The PDK used here is ASAP7 with modified .lib files: the timing, capacitance and power values were changed, while the .lef, .gds and wire RC files are unchanged. All results below are for the modified .lib, and differ from what the original PDK gives.

**src/rtl/load_ext_unit.sv**
```systemverilog
// Load unit for the M stage: issues a word-aligned bus read with req/ack,
// then extracts and sign/zero-extends the addressed byte or halfword.
module load_ext_unit #(
    parameter int TIMEOUT = 16
) (
    input  logic        clk,
    input  logic        reset,
    input  logic        ld_valid,
    input  logic [31:0] ld_addr,
    input  logic [2:0]  ld_type,
    output logic        ld_busy,
    output logic        mem_req,
    output logic [31:0] mem_addr,
    input  logic        mem_ack,
    input  logic [31:0] mem_rdata,
    output logic        rd_valid,
    output logic [31:0] rd_data,
    output logic        adel,
    output logic        bus_err
);

    typedef enum logic {IDLE, WAIT} state_t;

    localparam logic [2:0] LD_LHU = 3'd1;
    localparam logic [2:0] LD_LH  = 3'd2;
    localparam logic [2:0] LD_LBU = 3'd3;
    localparam logic [2:0] LD_LB  = 3'd4;
    localparam logic [7:0] CNT_LAST = 8'(TIMEOUT - 1);

    state_t      state_reg, state_next;
    logic [7:0]  cnt_reg, cnt_next;
    logic        mem_req_reg, mem_req_next;
    logic [31:0] mem_addr_reg, mem_addr_next;
    logic [2:0]  type_reg, type_next;
    logic [1:0]  off_reg, off_next;
    logic        rd_valid_reg, rd_valid_next;
    logic [31:0] rd_data_reg, rd_data_next;
    logic        adel_reg, adel_next;
    logic        bus_err_reg, bus_err_next;

    logic        misaligned;
    logic [7:0]  lane [4];
    logic [7:0]  sel_byte;
    logic [15:0] sel_half;
    logic [31:0] ext_data;

    // Little-endian byte lanes of the returned word.
    generate
        for (genvar gi = 0; gi < 4; gi++) begin : g_lane
            assign lane[gi] = mem_rdata[8*gi +: 8];
        end
    endgenerate

    assign sel_byte = lane[off_reg];
    assign sel_half = off_reg[1] ? mem_rdata[31:16] : mem_rdata[15:0];

    // Types 5..7 fall into the word case together with lw.
    always_comb begin
        case (type_reg)
            LD_LHU:  ext_data = {16'h0000, sel_half};
            LD_LH:   ext_data = {{16{sel_half[15]}}, sel_half};
            LD_LBU:  ext_data = {24'h000000, sel_byte};
            LD_LB:   ext_data = {{24{sel_byte[7]}}, sel_byte};
            default: ext_data = mem_rdata;
        endcase
    end

    always_comb begin
        case (ld_type)
            LD_LH, LD_LHU: misaligned = ld_addr[0];
            LD_LB, LD_LBU: misaligned = 1'b0;
            default:       misaligned = |ld_addr[1:0];
        endcase
    end

    always_comb begin
        state_next    = state_reg;
        cnt_next      = cnt_reg;
        mem_req_next  = mem_req_reg;
        mem_addr_next = mem_addr_reg;
        type_next     = type_reg;
        off_next      = off_reg;
        rd_valid_next = 1'b0;
        rd_data_next  = rd_data_reg;
        adel_next     = 1'b0;
        bus_err_next  = 1'b0;
        case (state_reg)
            IDLE: begin
                if (ld_valid) begin
                    if (misaligned) begin
                        adel_next = 1'b1;
                    end else begin
                        state_next    = WAIT;
                        mem_req_next  = 1'b1;
                        mem_addr_next = {ld_addr[31:2], 2'b00};
                        type_next     = ld_type;
                        off_next      = ld_addr[1:0];
                        cnt_next      = 8'd0;
                    end
                end
            end
            WAIT: begin
                // An ack on the limit cycle still completes the load.
                if (mem_ack) begin
                    rd_valid_next = 1'b1;
                    rd_data_next  = ext_data;
                    state_next    = IDLE;
                    mem_req_next  = 1'b0;
                end else if (cnt_reg == CNT_LAST) begin
                    bus_err_next = 1'b1;
                    state_next   = IDLE;
                    mem_req_next = 1'b0;
                    cnt_next     = 8'd0;
                end else begin
                    cnt_next = cnt_reg + 8'd1;
                end
            end
            default: state_next = IDLE;
        endcase
    end

    always_ff @(posedge clk) begin
        if (reset) begin
            state_reg    <= IDLE;
            cnt_reg      <= 8'd0;
            mem_req_reg  <= 1'b0;
            mem_addr_reg <= 32'h0;
            type_reg     <= 3'd0;
            off_reg      <= 2'd0;
            rd_valid_reg <= 1'b0;
            rd_data_reg  <= 32'h0;
            adel_reg     <= 1'b0;
            bus_err_reg  <= 1'b0;
        end else begin
            state_reg    <= state_next;
            cnt_reg      <= cnt_next;
            mem_req_reg  <= mem_req_next;
            mem_addr_reg <= mem_addr_next;
            type_reg     <= type_next;
            off_reg      <= off_next;
            rd_valid_reg <= rd_valid_next;
            rd_data_reg  <= rd_data_next;
            adel_reg     <= adel_next;
            bus_err_reg  <= bus_err_next;
        end
    end

    assign ld_busy  = (state_reg != IDLE);
    assign mem_req  = mem_req_reg;
    assign mem_addr = mem_addr_reg;
    assign rd_valid = rd_valid_reg;
    assign rd_data  = rd_data_reg;
    assign adel     = adel_reg;
    assign bus_err  = bus_err_reg;

endmodule

```
**config.mk**
```make
export PLATFORM = asap7
export DESIGN_NAME = load_ext_unit
export DESIGN_NICKNAME = d
export VERILOG_FILES = /design/src/rtl/load_ext_unit.sv
export SDC_FILE = /design/constraint.sdc
export NUM_CORES = 1
export LEC_CHECK = 0
export ABC_AREA = 1
export BC_NLDM_LIB_FILES = /design/modified/asap7sc7p5t_AO_RVT_FF_nldm_211120.lib /design/modified/asap7sc7p5t_INVBUF_RVT_FF_nldm_220122.lib /design/modified/asap7sc7p5t_OA_RVT_FF_nldm_211120.lib /design/modified/asap7sc7p5t_SIMPLE_RVT_FF_nldm_211120.lib /design/modified/asap7sc7p5t_SEQ_RVT_FF_nldm_220123.lib
export BUFFER_PORTS_ARGS = -buffer_cell BUFx4_ASAP7_75t_R
export CAP_MARGIN = 5
export CORE_MARGIN = 1
export CORE_UTILIZATION = 30
export CORNER = BC
export DETAILED_ROUTE_END_ITERATION = 10
export MAX_ROUTING_LAYER = M5
export SYNTH_ARGS = -nofsm -noshare
export SYNTH_HDL_FRONTEND = slang
export SYNTH_SLANG_ARGS = --single-unit
```
**constraint.sdc**
```tcl
# times in ps, capacitances in fF
create_clock -name clk -period 703 [get_ports clk]
set_clock_uncertainty 10 [all_clocks]
set_input_delay 140.6 -clock clk [delete_from_list [all_inputs] [get_ports clk]]
set_output_delay 140.6 -clock clk [all_outputs]
set_load 1 [all_outputs]
```
**asap7_excerpts/config.mk**
```make
# Some lines of asap7/config.mk
# The design's config.mk overrides what is set with ?=.
export DONT_USE_CELLS          = *x1p*_ASAP7* *xp*_ASAP7*
export DONT_USE_CELLS          += SDF* ICG*
export PLACE_DENSITY ?= 0.60
export MIN_ROUTING_LAYER       ?= M2
export MIN_CLK_ROUTING_LAYER   ?= M4
export MAX_ROUTING_LAYER       ?= M7
```
**asap7_excerpts/tech.lef**
```lef
# Some lines of asap7/lef/asap7_tech_1x_201209.lef
LAYER M1
  TYPE ROUTING ;
  DIRECTION VERTICAL ;
  PITCH 0.036 ;
  WIDTH 0.018 ;
END M1
LAYER M2
  TYPE ROUTING ;
  DIRECTION HORIZONTAL ;
  WIDTH 0.018 ;
  PITCH 0.045 0.036 ;
END M2
LAYER M3
  TYPE ROUTING ;
  DIRECTION VERTICAL ;
  PITCH 0.036 ;
  WIDTH 0.018 ;
END M3
LAYER M4
  TYPE ROUTING ;
  DIRECTION HORIZONTAL ;
  PITCH 0.048 ;
  WIDTH 0.024 ;
END M4
LAYER M5
  TYPE ROUTING ;
  DIRECTION VERTICAL ;
  PITCH 0.048 ;
  WIDTH 0.024 ;
END M5
LAYER M6
  TYPE ROUTING ;
  DIRECTION HORIZONTAL ;
  PITCH 0.064 ;
  WIDTH 0.032 ;
END M6
LAYER M7
  TYPE ROUTING ;
  DIRECTION VERTICAL ;
  PITCH 0.064 ;
  WIDTH 0.032 ;
  TYPE ROUTING ;
  DIRECTION VERTICAL ;
END M7
# Some lines of asap7/lef/asap7sc7p5t_28_R_1x_220121a.lef
SITE asap7sc7p5t
  CLASS CORE ;
  SIZE 0.054 BY 0.270 ;
END asap7sc7p5t
```
**asap7_excerpts/setRC.tcl**
```tcl
# Some lines of asap7/setRC.tcl
# Resistance in kohm and capacitance in fF, per um of wire. Final timing uses extracted values instead.
set_layer_rc -layer M2 -resistance 4.62311E-02 -capacitance 1.84542E-01
set_layer_rc -layer M3 -resistance 3.63251E-02 -capacitance 1.53955E-01
set_layer_rc -layer M4 -resistance 2.03083E-02 -capacitance 1.89434E-01
set_layer_rc -layer M5 -resistance 1.93005E-02 -capacitance 1.71593E-01
set_layer_rc -layer M6 -resistance 1.18619E-02 -capacitance 1.76146E-01
set_layer_rc -layer M7 -resistance 1.25311E-02 -capacitance 1.47030E-01
set_wire_rc -signal -resistance 3.23151E-02 -capacitance 1.73323E-01
set_wire_rc -clock -resistance 5.13971E-02 -capacitance 1.44549E-01
```
**asap7_excerpts/modified/cells.lib**
```liberty
/* modified .lib (not the original values) */
/* Excerpt of the modified library that the flow read. Cells: for some kinds of gate, the type with
   the most instances after synthesis (run 1). It also covers part of the worst setup path after
   synthesis (run 1). Some of that path's arcs have their delay table, with only the index points
   near the path's slews and loads. The other tables are samples, cut to their first index points.
   Units and nominal conditions, the same in each file, are given once. Everything else is left out.
   */
/* /design/modified/asap7sc7p5t_AO_RVT_FF_nldm_211120.lib (modified) */
library (asap7sc7p5t_AO_RVT_FF_nldm_211120) {
  delay_model : table_lookup;
  capacitive_load_unit (1,ff);
  leakage_power_unit : "1pW";
  time_unit : "1ps";
  voltage_unit : "1V";
  nom_voltage : 0.77;
  lu_table_template (delay_template_7x7_x1) {
    variable_1 : input_net_transition;
    variable_2 : total_output_net_capacitance;
  }
  power_lut_template (power_template_7x7_x1) {
    variable_1 : input_transition_time;
    variable_2 : total_output_net_capacitance;
  }
  cell (AOI21x1_ASAP7_75t_R) {
    area : 0.11664;
    leakage_power () {
      value : 57.3627;
    }
    pin (Y) {
      direction : output;
      function : "(!A1 * !B) + (!A2 * !B)";
      timing () {
        related_pin : "A2";
        timing_sense : negative_unate;
        timing_type : combinational;
        cell_fall (delay_template_7x7_x1) {
          index_1 ("10, 20");
          index_2 ("1.44, 2.88, 5.76");
          values ( \
            "11.7473, 15.8049, 23.7752", \
            "13.8647, 18.3649, 26.5887" \
          );
        }
      }
      internal_power () {
        related_pin : "B";
        when : "(!A1 * !A2)";
        rise_power (power_template_7x7_x1) {
          index_1 ("5, 10, 20");
          index_2 ("0.36, 0.72, 1.44");
          values ( \
            "0.246848, 0.250482, 0.25426", \
            "0.242694, 0.24471, 0.248267", \
            "0.24592, 0.246641, 0.247936" \
          );
        }
      }
    }
    pin (A1) {
      direction : input;
      capacitance : 1.21499;
    }
    pin (A2) {
      direction : input;
      capacitance : 1.06797;
    }
    pin (B) {
      direction : input;
      capacitance : 1.21679;
    }
  }
}
/* /design/modified/asap7sc7p5t_INVBUF_RVT_FF_nldm_220122.lib (modified) */
library (asap7sc7p5t_INVBUF_RVT_FF_nldm_211120) {
  lu_table_template (delay_template_7x7_x1) {
    variable_1 : input_net_transition;
    variable_2 : total_output_net_capacitance;
  }
  cell (BUFx6f_ASAP7_75t_R) {
    area : 0.1458;
    leakage_power () {
      value : 185.26;
    }
    pin (Y) {
      direction : output;
      function : "A";
      timing () {
        related_pin : "A";
        timing_sense : positive_unate;
        timing_type : combinational;
        cell_rise (delay_template_7x7_x1) {
          index_1 ("5, 10, 20");
          index_2 ("2.88, 5.76");
          values ( \
            "15.3161, 17.6433", \
            "17.4746, 19.7901", \
            "20.9478, 23.2901" \
          );
        }
      }
    }
    pin (A) {
      direction : input;
      capacitance : 1.06653;
    }
  }
  cell (INVx1_ASAP7_75t_R) {
    area : 0.04374;
    leakage_power () {
      value : 24.4622;
    }
    pin (Y) {
      direction : output;
      function : "!A";
    }
    pin (A) {
      direction : input;
      capacitance : 0.615344;
    }
  }
  cell (INVx3_ASAP7_75t_R) {
    area : 0.0729;
    pin (Y) {
      direction : output;
      function : "!A";
      timing () {
        related_pin : "A";
        timing_sense : negative_unate;
        timing_type : combinational;
        cell_fall (delay_template_7x7_x1) {
          index_1 ("40, 80");
          index_2 ("1.44, 2.88");
          values ( \
            "13.0051, 17.9515", \
            "15.8498, 22.4487" \
          );
        }
      }
    }
    pin (A) {
      direction : input;
      capacitance : 1.7635;
    }
  }
}
/* /design/modified/asap7sc7p5t_OA_RVT_FF_nldm_211120.lib (modified) */
library (asap7sc7p5t_OA_RVT_FF_nldm_211120) {
  lu_table_template (delay_template_7x7_x1) {
    variable_1 : input_net_transition;
    variable_2 : total_output_net_capacitance;
  }
  cell (OAI21x1_ASAP7_75t_R) {
    area : 0.11664;
    leakage_power () {
      value : 80.5856;
    }
    pin (Y) {
      direction : output;
      function : "(!A1 * !A2) + (!B)";
      timing () {
        related_pin : "A1";
        timing_sense : negative_unate;
        timing_type : combinational;
        cell_rise (delay_template_7x7_x1) {
          index_1 ("5, 10, 20");
          index_2 ("0.72, 1.44");
          values ( \
            "13.1897, 16.5043", \
            "15.7941, 19.0566", \
            "20.1405, 24.1759" \
          );
        }
      }
    }
    pin (A1) {
      direction : input;
      capacitance : 1.23921;
    }
    pin (A2) {
      direction : input;
      capacitance : 1.07892;
    }
    pin (B) {
      direction : input;
      capacitance : 1.37889;
    }
  }
}
/* /design/modified/asap7sc7p5t_SIMPLE_RVT_FF_nldm_211120.lib (modified) */
library (asap7sc7p5t_SIMPLE_RVT_FF_nldm_250407) {
  lu_table_template (delay_template_7x7) {
    variable_1 : input_net_transition;
    variable_2 : total_output_net_capacitance;
  }
  power_lut_template (power_template_7x7) {
    variable_1 : input_transition_time;
    variable_2 : total_output_net_capacitance;
  }
  cell (AND3x1_ASAP7_75t_R) {
    area : 0.08748;
    cell_leakage_power : 47.7169;
    leakage_power () {
      value : 47.7169;
    }
    pin (Y) {
      direction : output;
      function : "(A * B * C)";
      timing () {
        related_pin : "A";
        timing_sense : positive_unate;
        timing_type : combinational;
        cell_rise (delay_template_7x7) {
          index_1 ("5, 10, 20");
          index_2 ("0.72, 1.44");
          values ( \
            "16.5154, 19.1996", \
            "17.8321, 20.5013", \
            "20.442, 23.1253" \
          );
        }
      }
    }
    pin (A) {
      direction : input;
      capacitance : 0.627189;
    }
    pin (B) {
      direction : input;
      capacitance : 0.587949;
    }
    pin (C) {
      direction : input;
      capacitance : 0.6196;
    }
  }
  cell (NAND2x1_ASAP7_75t_R) {
    area : 0.08748;
    cell_leakage_power : 101.502;
    leakage_power () {
      value : 101.502;
    }
    pin (Y) {
      direction : output;
      function : "(!A) + (!B)";
    }
    pin (A) {
      direction : input;
      capacitance : 0.863184;
    }
    pin (B) {
      direction : input;
      capacitance : 0.86444;
    }
  }
  cell (NAND2x2_ASAP7_75t_R) {
    area : 0.1458;
    pin (Y) {
      direction : output;
      function : "(!A) + (!B)";
      timing () {
        related_pin : "A";
        timing_sense : negative_unate;
        timing_type : combinational;
        cell_rise (delay_template_7x7) {
          index_1 ("10, 20");
          index_2 ("1.44, 2.88");
          values ( \
            "12.3402, 15.0196", \
            "16.1373, 19.3445" \
          );
        }
      }
    }
    pin (A) {
      direction : input;
      capacitance : 1.67927;
    }
    pin (B) {
      direction : input;
      capacitance : 1.77741;
    }
  }
  cell (NOR2x1_ASAP7_75t_R) {
    area : 0.08748;
    cell_leakage_power : 45.8729;
    leakage_power () {
      value : 45.8729;
    }
    pin (Y) {
      direction : output;
      function : "(!A * !B)";
      timing () {
        related_pin : "A";
        timing_sense : negative_unate;
        timing_type : combinational;
        cell_rise (delay_template_7x7) {
          index_1 ("5, 10, 20");
          index_2 ("1.44, 2.88, 5.76");
          values ( \
            "9.38989, 13.3896, 21.2962", \
            "10.7745, 14.7941, 22.7262", \
            "12.8799, 17.3464, 25.3526" \
          );
        }
      }
      timing () {
        related_pin : "B";
        timing_sense : negative_unate;
        timing_type : combinational;
        cell_rise (delay_template_7x7) {
          index_1 ("5, 10, 20, 40");
          index_2 ("0.72, 1.44, 2.88, 5.76, 11.52, 23.04");
          values ( \
            "6.39115, 8.49086, 12.5405, 20.4891, 36.2574, 67.7392", \
            "7.8653, 10.0902, 14.1729, 22.1512, 37.9483, 69.4498", \
            "9.75706, 12.7357, 17.5142, 25.5321, 41.3604, 72.897", \
            "12.2915, 16.1632, 22.4027, 32.1964, 48.274, 79.7529" \
          );
        }
        cell_fall (delay_template_7x7) {
          index_1 ("5, 10, 20, 40");
          index_2 ("0.72, 1.44, 2.88");
          values ( \
            "6.16811, 8.11914, 11.8353", \
            "7.5903, 9.70738, 13.4597", \
            "9.42701, 12.2264, 16.703", \
            "11.8943, 15.5331, 21.4079" \
          );
        }
      }
      internal_power () {
        related_pin : "B";
        rise_power (power_template_7x7) {
          index_1 ("5, 10");
          index_2 ("0.72, 1.44");
          values ( \
            "0.606088, 0.620095", \
            "0.590515, 0.602131" \
          );
        }
      }
    }
    pin (A) {
      direction : input;
      capacitance : 1.13302;
    }
    pin (B) {
      direction : input;
      capacitance : 1.14836;
    }
  }
  cell (TIELOx1_ASAP7_75t_R) {
    area : 0.04374;
    cell_leakage_power : 1.13366;
    leakage_power () {
      value : 1.13366;
    }
    pin (L) {
      direction : output;
      function : "0";
    }
  }
  cell (XOR2x2_ASAP7_75t_R) {
    area : 0.16038;
    cell_leakage_power : 135.639;
    leakage_power () {
      value : 135.639;
    }
    pin (Y) {
      direction : output;
      function : "(A * !B) + (!A * B)";
      timing () {
        related_pin : "A";
        timing_sense : non_unate;
        timing_type : combinational;
        cell_rise (delay_template_7x7) {
          index_1 ("5, 10, 20");
          index_2 ("1.44, 2.88");
          values ( \
            "33.5634, 37.3197", \
            "35.6954, 39.4577", \
            "39.4032, 43.1687" \
          );
        }
      }
    }
    pin (A) {
      direction : input;
      capacitance : 1.22487;
    }
    pin (B) {
      direction : input;
      capacitance : 1.33054;
    }
  }
}
/* /design/modified/asap7sc7p5t_SEQ_RVT_FF_nldm_220123.lib (modified) */
library (asap7sc7p5t_SEQ_RVT_FF_nldm_220123) {
  lu_table_template (delay_template_7x7) {
    variable_1 : input_net_transition;
    variable_2 : total_output_net_capacitance;
  }
  power_lut_template (passive_power_template_7x1) {
    variable_1 : input_transition_time;
  }
  cell (DFFHQNx1_ASAP7_75t_R) {
    area : 0.2916;
    leakage_power () {
      value : 128.093;
    }
    pin (QN) {
      direction : output;
      function : "IQN";
      timing () {
        related_pin : "CLK";
        timing_sense : non_unate;
        timing_type : rising_edge;
        cell_rise (delay_template_7x7) {
          index_1 ("5, 10");
          index_2 ("0.72, 1.44");
          values ( \
            "59.0711, 64.9008", \
            "61.8237, 67.5838" \
          );
        }
      }
    }
    pin (CLK) {
      direction : input;
      capacitance : 0.600311;
      internal_power () {
        when : "(!D * !QN)";
        fall_power (passive_power_template_7x1) {
          index_1 ("5, 10, 20");
          values ( \
            "0.525555, 0.521313, 0.517537" \
          );
        }
      }
    }
    pin (D) {
      direction : input;
      capacitance : 0.714552;
    }
    ff (IQN,IQNN) {
      clocked_on : "CLK";
      next_state : "!D";
    }
  }
}
```
(results with the modified .lib)
[Use of the excerpt's cells after synthesis (run 1)]
Cells by type
  AOI21x1: number 103, area of all instances 12.014 µm²
  INVx1: number 91, area of all instances 3.980 µm²
  NOR2x1: number 85, area of all instances 7.436 µm²
  DFFHQNx1: number 80, area of all instances 23.328 µm²
  OAI21x1: number 42, area of all instances 4.899 µm²
  AND3x1: number 21, area of all instances 1.837 µm²
  NAND2x1: number 18, area of all instances 1.575 µm²
  BUFx6f: number 11, area of all instances 1.604 µm²
  NAND2x2: number 2, area of all instances 0.292 µm²
  XOR2x2: number 1, area of all instances 0.160 µm²
  INVx3: number 1, area of all instances 0.073 µm²
  TIELOx1: number 1, area of all instances 0.044 µm²
  types not in the excerpt (19): number 105, area of all instances 10.906 µm²
  all cells: number 561, area of all instances 68.147 µm²

[Slew, load and delay along the worst setup path after synthesis (run 1)]
No wires, ideal clock.
Launch
  kind: input to register
  input arrival: 140.6 ps
Arc by arc
  NOR2x1: timing arc A->Y, edges fall->rise, input slew 0.0 ps, fanout 2, load capacitance 2.22 fF, cell delay 10.1 ps
  NOR2x1: timing arc B->Y, edges rise->fall, input slew 16.9 ps, fanout 1, load capacitance 1.63 fF, cell delay 12.0 ps
  NAND2x2: timing arc A->Y, edges fall->rise, input slew 13.5 ps, fanout 3, load capacitance 2.56 fF, cell delay 15.9 ps
  AOI21x1: timing arc A2->Y, edges rise->fall, input slew 18.7 ps, fanout 2, load capacitance 2.63 fF, cell delay 17.3 ps
  NOR2x1: timing arc B->Y, edges fall->rise, input slew 29.2 ps, fanout 9, load capacitance 9.39 fF, cell delay 38.6 ps
  INVx3: timing arc A->Y, edges rise->fall, input slew 63.4 ps, fanout 2, load capacitance 2.36 fF, cell delay 18.5 ps
  NOR2x1: timing arc B->Y, edges fall->rise, input slew 25.7 ps, fanout 1, load capacitance 1.15 fF, cell delay 12.4 ps
  NOR2x1: timing arc B->Y, edges rise->fall, input slew 17.4 ps, fanout 1, load capacitance 1.15 fF, cell delay 10.5 ps
  NOR2x1: timing arc B->Y, edges fall->rise, input slew 14.3 ps, fanout 1, load capacitance 0.71 fF, cell delay 8.7 ps
End of the path
  arrival: 284.6 ps
  data required time: 667.4 ps
  setup slack: 382.9 ps

(results with the modified .lib)
==> results of run 1 <==
## final timing paths
| path | depth (start not counted) | from | slack [ps] | end |
|---|---|---|---|---|
| worst min-delay path | 1 | mem_addr[11]$_SDFFE_PP0P_ | 56 | mem_addr[11]$_SDFFE_PP0P_ |
| worst max-delay path | 6 | ld_busy$_SDFF_PP0_ | 302 | rd_data[16]$_SDFFE_PP0P_ |
| worst max register to register | 6 | ld_busy$_SDFF_PP0_ | 302 | rd_data[16]$_SDFFE_PP0P_ |
| worst min register to register | 1 | mem_addr[11]$_SDFFE_PP0P_ | 56 | mem_addr[11]$_SDFFE_PP0P_ |
## layer usage
layer / vias to the layer above / routed length, um / track usage [%]
M7: - / 0 / -
M6: 0 / 0 / -
M5: 0 / 50 / 1.65
M4: 56 / 204 / 4.27
M3: 261 / 594 / 10.7
M2: 2490 / 574 / 14.0
M1: 2003 / - / -
## where the power goes
part	internal (mW)	total, mW	leakage [nW]	switching [mW]
sequential	0.134	0.143	11.1	0.00883
combinational	0.0534	0.123	26.6	0.0698
clock	0.0347	0.112	0.968	0.0773
total	0.222	0.378	38.6	0.156
## placed cells by master (no fill, tap or decap), types with 3 or more instances in the layout
master,instances
NOR3x1,3
BUFx4,146
AND4x1,3
OAI21x1,42
BUFx3,4
AOI21x1,103
NAND2x1,17
AO21x1,40
NAND2x2,3
INVx2,4
AND3x1,21
DFFHQNx1,80
NOR2x2,3
AND2x2,14
NOR2x1,85
INVx1,90
## layout make-up
| class | count | area, um^2 | share of cell area [%] |
|---|---|---|---|
| Tap cell | 110 | 3.21 | 3.83 |
| Clock buffer | 9 | 0.919 | 1.10 |
| Multi-Input combinational cell | 343 | 35.4 | 42.3 |
| Inverter | 99 | 4.71 | 5.63 |
| Timing Repair Buffer | 142 | 14.5 | 17.3 |
| Sequential cell | 80 | 23.3 | 27.9 |
| Clock inverter | 7 | 1.59 | 1.90 |
| Tie cell | 2 | 0.0875 | 0.105 |
## worst max-delay path, delay by kind of cell, from the launching register on
kind	cells	cell delay [ps]
simple gates	1	24
buf+inv	3	176
compound gates	2	56
flops	1	102
## kinds of logic (layout without fill, tap and decap cells)
family                 after synthesis  count (layout)
AO/OA/AOI/OAI                      190             190
other                                1               2
AND/OR/NAND/NOR                    152             152
XOR/XNOR                             1               1
flip-flops                          80              80
buffers and inverters              137             257
## cell usage after synthesis, types with 2 or more instances
master    count  area (um^2)
DFFHQNx1     80         23.3
BUFx6f       11         1.60
OAI21x1      42         4.90
NAND3x1       2        0.321
NOR2x2        3        0.437
AND4x1        3        0.306
INVx5         2        0.204
AOI22x1       2        0.292
BUFx3         9        0.787
BUFx5         3        0.350
INVx2         3        0.175
BUFx2        10        0.729
AND2x2       14         1.22
NOR3x1        3        0.481
NOR2x1       85         7.44
AO21x1       40         3.50
AND3x1       21         1.84
NAND2x1      18         1.57
AOI21x1     103         12.0
INVx1        91         3.98
BUFx12f       5         1.31
NAND2x2       2        0.292
==> summary.md, run 1 <==
| Metric | Value |
|---|---|
| Rows | 55 |
| Mapped cell area | around 68 um^2 |
| First-pass GRT wire length | 2320 um |
| Hold crit path type | reg2reg |
| Routed wire length | around 1400 um |
| Clock transition at the registers of the reported paths | 32 ps |
| Adder-cell area share of the yosys netlist | 0% |
| # IOs | 140 |
| Placed Area | 81.2 um^2 |
| RSZ-0062 raised after global routing | no |
| Critical path endpoint category | flip-flop |
| Startpoint types | flip-flop |
| Endpoints failing setup | 0 |
| Clock latency at the later pin of the worst-skew pair | approximately 68 ps |
| # diodes | 0 |
| Xor-xnor portion of the synthesized cell area | 0.235% |
| Cells after Synth | 561 |
| Max clock buf depth | 2 |
| Main combinational cell family by area after synthesis | compound AO/OA/AOI/OAI gates |
| Compound-cell area share of the yosys netlist | 30.9% |
| Max Slew Vio Count | 0 |
| Final Cell Area | 83.7 um^2 |
| Placed cells | 776 |
| Relative slew slack | 43.3% |
| FMAX | 2.49 GHz |
| Final min period | 401 ps |
| Async set or reset register ratio after synthesis | 0% |
| Simple-Gate Fraction of Synth Area | 20.6% |
| CTS tree | done |
| Cts bufs inserted | 9 |
| Overflow after GRT | 0 |
| H-tree levels | 3 |
| #FFs+latches synth | 80 |
| DRT Pass-1 Iters | 2 |
| Worst VDD drop | 1.24 mV |
| Via Count | roughly 4800 |
| Nets | 748 |
| Initial Util | 30.6% |
| Avg Cell Area, Syn | 0.121 um^2 |
| Slowest cell delay on critical path | 102 ps |
| Max-cap violations | 0 |
| Die area | 291 um^2 |
| Vias in the first global route | 4853 |
| Detailed router's first-iteration violation count | 70 |
| Fraction of layout cells with a size suffix above 1 | approximately 28% |
| Hold Violations, Final | 0 |
| Fin util | 37.5% |
| Fin crit share | between 50% and 60% |
| Vias/cell | 6.07 |
| Dpl ws | 250 ps |
| Post-detail-place hpwl | 1130 um |
| Static leakage | 38.6 nW |
| Core area | 223 um^2 |
| Root buf cell | BUFx4 |
| Pin count of the biggest net entering global routing | 42 |
| PD cells | 4520 nW/um^2 |
| Layout fillers | about 1100 |
| CTS Hold Bufs | 0 |
| WL per Instance | 1.80 um |
| Die X | between 15 and 20 um |
| Critical path class | reg2reg |
| Seq/Total Area, Yosys | 34.2% |
| Remaining DRCs | 0 |
| CP cell instances | INVx5 > AND2x2 > INVx2 > BUFx3 > AO21x1 > AOI21x1 |
| CP max stage cell | DFFHQNx1 |
| CP max FO | 33 |
| # Post-CTS Setup Buffers | 0 |
| Die height | roughly 17 um |
| Worst Tran Pin Value | 181 ps |
| Final WS setup | roughly 300 ps |
| Worst EP required | between 700 and 800 ps |
| Setup tns final | 0 ps |
| GRT Total Usage | roughly 8.0% |
| DRT antenna net count | 0 |
| Post-cts resize count | 0 |
| Yosys warns | 1 |
| Sink Count | 80 |
| Largest register FFs | 32 |
| Port bufs | 137 |
| Final Total Pwr | 0.378 mW |
| Distinct cells, synth | 31 |
| Status | finished, final reports clean |
| Hold WS | 55.9 ps |
| Critical Path AT | 439 ps |
| Non-Filler Instances | 792 |
| RePlAce Congestion | 0.626 |
| Most used DFF post-synth | DFFHQNx1 |
| Area grow syn2layout | 22.8% |
Note: power is estimated with default switching activity, not from simulation.
==> inputs of run 2 (changes only) <==
clock period = 340 ps   (was 703 ps; I/O delays follow)
(results with the modified .lib)
==> run 2 against run 1 <==
Routed wire length is 2.4% higher; sequential share of layout area shrank 0.44 points; die area stayed put; clock power increased by 110%; final cell count grew 1.1%; flip-flop and latch count unchanged.
==> summary.md, run 2 (same netlist as run 1, synthesis figures left out) <==
| Metric | Value |
|---|---|
| FMAX | 3.12 GHz |
| Die height | 17.1 um (unchanged) |
| Nets | 757 (was 748) |
| CP max FO | 8 (was 33) |
| PD cells | 9250 nW/um^2 (was 4520 nW/um^2) |
| Port bufs | 137 (unchanged) |
| Die area | 291 um^2 (unchanged) |
| Cts bufs inserted | 9 (unchanged) |
| Clock group share of total power | 29.6% (about the same) |
| Setup tns final | 0 ps (unchanged) |
| Part of the power in combinational logic | 33.0% (was 32.6%) |
| First-pass GRT wire length | 2340 um (was 2320 um) |
| Static leakage | 39.6 nW (was 38.6 nW) |
| CTS tree | done (unchanged) |
| Rows | 55 (unchanged) |
| Hold Violations, Final | 0 (unchanged) |
| Vias in the first global route | 4820 (was 4853) |
| H-tree levels | 3 (unchanged) |
| Fraction of layout cells with a size suffix above 1 | 28.9% (was 28.0%) |
| CP max stage cell | DFFHQNx1 (unchanged) |
| Overflow after GRT | 0 (unchanged) |
| Vias/cell | 5.95 (was 6.07) |
| Critical path class | reg2out (was reg2reg) |
| Critical Path Source | ld_busy$_SDFF_PP0_ (unchanged) |
| Die X | 17.1 um (unchanged) |
| Final min period | 321 ps |
| Slowest cell delay on critical path | 102 ps (about the same) |
| Clock transition at the registers of the reported paths | 32 ps (about the same) |
| RSZ-0062 raised after global routing | no (unchanged) |
| Fin crit share | 94.4% |
| Worst VDD drop | 2.34 mV (was 1.24 mV) |
| Largest register FFs | 32 (unchanged) |
| Hold path start | mem_rdata[29] (was mem_addr[11]$_SDFFE_PP0P_) |
| # diodes | 0 (unchanged) |
| Startpoint types | flip-flop (unchanged) |
| Root buf cell | BUFx4 (unchanged) |
| Post-cts resize count | 0 (unchanged) |
| DRT Pass-1 Iters | 3 (was 2) |
| Switching power of the nets | 0.325 mW (was 0.156 mW) |
| Remaining DRCs | 0 (unchanged) |
| Endpoints failing setup | 0 (unchanged) |
| Most frequent cells in the layout | BUFx4 (146), AOI21x1 (103), INVx1 (90), NOR2x1 (85), DFFHQNx1 (80) (unchanged) |
| Pin count of the biggest net entering global routing | 42 (unchanged) |
| Core area | 223 um^2 (unchanged) |
| Footprint of the multi-input gates | 35.4 um^2 (unchanged) |
| P_int | 0.462 mW (was 0.222 mW) |
| Final WS setup | 19.1 ps (was 302 ps) |
| GRT Total Usage | 8.17% (was 8.04%) |
| Status | finished, final reports clean (unchanged) |
| WL per Instance | 1.82 um (was 1.80 um) |
| Fraction of power spent switching nets | 41.3% (was 41.2%) |
| Via Count | 4768 (was 4810) |
| Clock latency at the later pin of the worst-skew pair | 67 ps (was 68 ps) |
| Max-cap violations | 0 (unchanged) |
| Critical path endpoint category | output port (was flip-flop) |
| Area grow syn2layout | 24.8% (was 22.8%) |
| RePlAce Congestion | 0.616 (was 0.626) |
| Register area | 23.3 um^2 (unchanged) |
| Layout fillers | 1036 (was 1061) |
| Worst EP required | 262 ps (was 741 ps) |
| Placed Area | 82.2 um^2 (was 81.2 um^2) |
| Initial Util | 30.6% (unchanged) |
| Detailed router's first-iteration violation count | 72 (was 70) |
| Sequential Power Share | 37.4% (was 37.8%) |
| Dpl ws | 33.5 ps (was 250 ps) |
| DRT antenna net count | 0 (unchanged) |
| Hold crit path type | in2reg (was reg2reg) |
| Sink Count | 80 (unchanged) |
| Max Slew Vio Count | 0 (unchanged) |
| Commonest non-fill, non-tap cell in the layout | BUFx4 (unchanged) |
| Relative slew slack | 62.5% (was 43.3%) |
| # IOs | 140 (unchanged) |
| Routed wire length | 1460 um (was 1420 um) |
| Critical Path AT | 243 ps (was 439 ps) |
| Max clock buf depth | 2 (unchanged) |
| Worst Tran Pin Value | 120 ps (was 181 ps) |
| RR Startpoint | type_reg[0]$_SDFFE_PP0P_ (was ld_busy$_SDFF_PP0_) |
| Post-detail-place hpwl | 1180 um (was 1130 um) |
| Final Cell Area | 85.0 um^2 (was 83.7 um^2) |
| CP cell instances | INVx5 > BUFx4 (was INVx5 > AND2x2 > INVx2 > BUFx3 > AO21x1 > AOI21x1) |
==> run 2: worst paths after layout <==
check,to,slack (ps),cells after the start
worst max-delay path,ld_busy,19,2
worst min-delay path,rd_data[29]$_SDFFE_PP0P_,12,3
worst max register to register,rd_data[16]$_SDFFE_PP0P_,20,7
worst min register to register,mem_addr[13]$_SDFFE_PP0P_,56,1
==> run 2: repair_timing <==
| item | CTS | global route |
|---|---|---|
| setup endpoints to repair | 0 | 0 |
| hold buffers | 0 | 1 |
| endpoints found under the hold margin | 0 | 1 |
| setup buffers | 0 | 0 |
==> run 2: layout make-up <==
cell class | instances | area share (%)
Clock buffer | 9 | 1.08
Sequential cell | 80 | 27.4
Tie cell | 2 | 0.103
Timing Repair Buffer | 151 | 18.3
Inverter | 99 | 5.54
Clock inverter | 7 | 2.14
Multi-Input combinational cell | 343 | 41.6
Tap cell | 110 | 3.77
==> run 2: routing by layer <==
| layer | wire (um) | up-vias | GRT usage (%) |
|---|---|---|---|
| M4 | 221 | 51 | 4.39 |
| M2 | 577 | 2414 | 13.9 |
| M7 | 0 | - | - |
| M5 | 50 | 0 | 1.63 |
| M1 | - | 2021 | - |
| M3 | 608 | 282 | 11.2 |
| M6 | 0 | 0 | - |
==> run 2: power groups by stage <==
stage	logic (mW)	registers (mW)	clock network [mW]
2_1_floorplan	0.197	0.301	0
3_3_place_gp	0.259	0.304	0
3_5_place_dp	0.261	0.304	0
4_1_cts	0.261	0.295	0.238
5_1_grt	0.273	0.296	0.249
6_report	0.259	0.294	0.233
==> run 2: stage by stage <==
stage | power [mW] | util (%) | hold slack [ps] | instances
after floorplan | 0.498 | - | 51.0 | 562
after global placement | 0.563 | 36.9 | 52.5 | 784
after detailed placement | 0.565 | 36.9 | 53.1 | 784
after CTS | 0.794 | 38.1 | 1.42 | 800
after global routing | 0.818 | 38.1 | 7.75 | 801
final | 0.787 | 38.1 | 12.2 | 801
==> run 2: critical path, delay by kind of cell (launching register included) <==
family	cells	cell delay, ps
DFF	1	102
buffers and inverters	2	72
==> inputs of run 3 (changes only) <==
RECOVER_POWER = 50   (was not set)
(results with the modified .lib)
==> run 3 against run 2 <==
Register-to-register slack hardly changed; highest routed layer unchanged; final cell count unchanged; sequential power about the same; critical endpoint unchanged; utilization about the same; power is essentially flat.
==> summary.md, run 3 (same netlist as run 1, synthesis figures left out) <==
| Metric | Value |
|---|---|
| Status | finished, final reports clean (unchanged) |
| Worst EP required | 262 ps (about the same) |
| Commonest non-fill, non-tap cell in the layout | BUFx4 (unchanged) |
| Reg-to-Reg End | rd_data[16]$_SDFFE_PP0P_ (unchanged) |
| Initial Util | 30.6% (unchanged) |
| Hold Violations, Final | 0 (unchanged) |
| FMAX | 3.12 GHz (unchanged) |
| Pin count of the biggest net entering global routing | 42 (unchanged) |
| Fraction of layout cells with a size suffix above 1 | 28.8% (was 28.9%) |
| Port bufs | 137 (unchanged) |
| CTS tree | done (unchanged) |
| Sink Count | 80 (unchanged) |
| Area grow syn2layout | 24.8% (about the same) |
| Die area | 291 um^2 (unchanged) |
| Clock transition at the registers of the reported paths | 32 ps (about the same) |
| Hold Crit Endpoint | rd_data[29]$_SDFFE_PP0P_ (unchanged) |
| Relative slew slack | 62.5% (unchanged) |
| Cts bufs inserted | 9 (unchanged) |
| Final min period | 321 ps (unchanged) |
| Hold crit path type | in2reg (unchanged) |
| Startpoint types | flip-flop (unchanged) |
| Critical Path AT | 243 ps (about the same) |
| Remaining DRCs | 0 (unchanged) |
| Via Count | 4768 (unchanged) |
| Static leakage | 39.6 nW (about the same) |
| WL M4 | 221 um (unchanged) |
| WL per Instance | 1.82 um (unchanged) |
| CP max FO | 8 (unchanged) |
| Overflow after GRT | 0 (unchanged) |
| Hold Path Cell Cnt | 3 (unchanged) |
| Critical path class | reg2out (unchanged) |
| Hold path start | mem_rdata[29] (unchanged) |
| Endpoints failing setup | 0 (unchanged) |
| Fin crit share | 94.4% (unchanged) |
| Post-detail-place hpwl | 1180 um (unchanged) |
| PD cells | 9250 nW/um^2 (about the same) |
| Vias in the first global route | 4820 (unchanged) |
| Max Slew Vio Count | 0 (unchanged) |
| Switching power of the nets | 0.325 mW (about the same) |
| R2R cell count | 7 (unchanged) |
| Top layer used by detailed routing | M5 (unchanged) |
| Part of the power in combinational logic | 33.0% (about the same) |
| First-pass GRT wire length | 2340 um (unchanged) |
| Worst Tran Pin Value | 120 ps (unchanged) |
| Rows | 55 (unchanged) |
| Nets | 757 (unchanged) |
| Vias/cell | 5.95 (unchanged) |
| Detailed router's first-iteration violation count | 72 (unchanged) |
| RePlAce Congestion | 0.616 (unchanged) |
| DRT Pass-1 Iters | 3 (unchanged) |
| Worst VDD drop | 2.34 mV (about the same) |
| Clock group share of total power | 29.6% (about the same) |
| Most frequent cells in the layout | BUFx4 (146), AOI21x1 (103), INVx1 (91), NOR2x1 (85), DFFHQNx1 (80) (was BUFx4 (146), AOI21x1 (103), INVx1 (90), NOR2x1 (85), DFFHQNx1 (80)) |
| Critical path endpoint category | output port (unchanged) |
| M2 wire length | 577 um (unchanged) |
| Routed wire length | 1460 um (unchanged) |
| Die X | 17.1 um (unchanged) |
| P_int | 0.462 mW (about the same) |
| Layout fillers | 1037 (was 1036) |
| Root buf cell | BUFx4 (unchanged) |
| Reg2Reg Setup Slack | 20 ps (about the same) |
| Sequential Power Share | 37.4% (about the same) |
| Max clock buf depth | 2 (unchanged) |
| Fraction of power spent switching nets | 41.3% (about the same) |
| M3 wire length | 608 um (unchanged) |
| Placed Area | 82.2 um^2 (unchanged) |
| Setup tns final | 0 ps (unchanged) |
| Final Cell Area | 85.0 um^2 (about the same) |
| RSZ-0062 raised after global routing | no (unchanged) |
| # IOs | 140 (unchanged) |
| H-tree levels | 3 (unchanged) |
| DRT antenna net count | 0 (unchanged) |
| RR Startpoint | type_reg[0]$_SDFFE_PP0P_ (unchanged) |
| Max-cap violations | 0 (unchanged) |
| Die height | 17.1 um (unchanged) |
| Core area | 223 um^2 (unchanged) |
| # diodes | 0 (unchanged) |
| Clock latency at the later pin of the worst-skew pair | 67 ps (about the same) |
| Largest register FFs | 32 (unchanged) |
| GRT Total Usage | 8.17% (unchanged) |
[run 3: worst max path at each step]
stage / endpoint / startpoint
after floorplan: rd_data[0]$_SDFFE_PP0P_ / type_reg[0]$_SDFFE_PP0P_
after global placement: rd_data[7]$_SDFFE_PP0P_ / type_reg[0]$_SDFFE_PP0P_
after detailed placement: rd_data[7]$_SDFFE_PP0P_ / type_reg[0]$_SDFFE_PP0P_
after CTS: ld_busy / ld_busy$_SDFF_PP0_
after global routing: ld_busy / ld_busy$_SDFF_PP0_
final: ld_busy / ld_busy$_SDFF_PP0_
[run 3: repair_timing]
action | CTS | global route
endpoints found under the hold margin | 0 | 1
setup buffers | 0 | 0
hold buffers | 0 | 1
gates resized for setup | 0 | 0
[run 3: through the flow]
stage	util (%)	worst slack [ps]	total power, mW	instances	hold WS [ps]
6_report	38.1	19.1	0.787	801	12.2
5_1_grt	38.1	8.08	0.818	801	7.75
4_1_cts	38.1	15.0	0.794	800	1.42
3_5_place_dp	36.9	33.5	0.565	784	53.1
3_3_place_gp	36.9	38.8	0.563	784	52.5
2_1_floorplan	-	61.5	0.498	562	51.0
[run 3: layout make-up]
cell class                 instances  area, um^2  area share (%)
sequential                        80        23.3            27.4
timing repair buffer             151        15.6            18.4
multi-input combinational        343        35.4            41.6
tie                                2      0.0875           0.103
clock inverter                     7        1.82            2.14
inverter                          99        4.69            5.52
clock buffer                       9       0.919            1.08
tap                              110        3.21            3.77
[run 3: power by group through the flow]
stage          clock network (mW)  registers (mW)  logic (mW)
6_report                    0.233           0.294       0.259
3_5_place_dp                    0           0.304       0.261
4_1_cts                     0.238           0.295       0.261
2_1_floorplan                   0           0.301       0.197
3_3_place_gp                    0           0.304       0.259
5_1_grt                     0.249           0.296       0.273
[run 3: worst max-delay path, stage by stage (launching register included)]
cell	delay, ps
DFFHQNx1	102
INVx5	35
BUFx4	37
[run 3: per-layer routing]
metal  vias to the layer above  global-route usage, %
M1                        2021                      -
M2                        2414                   13.9
M3                         282                   11.2
M4                          51                   4.39
M5                           0                   1.63
M6                           0                      -
M7                           -                      -
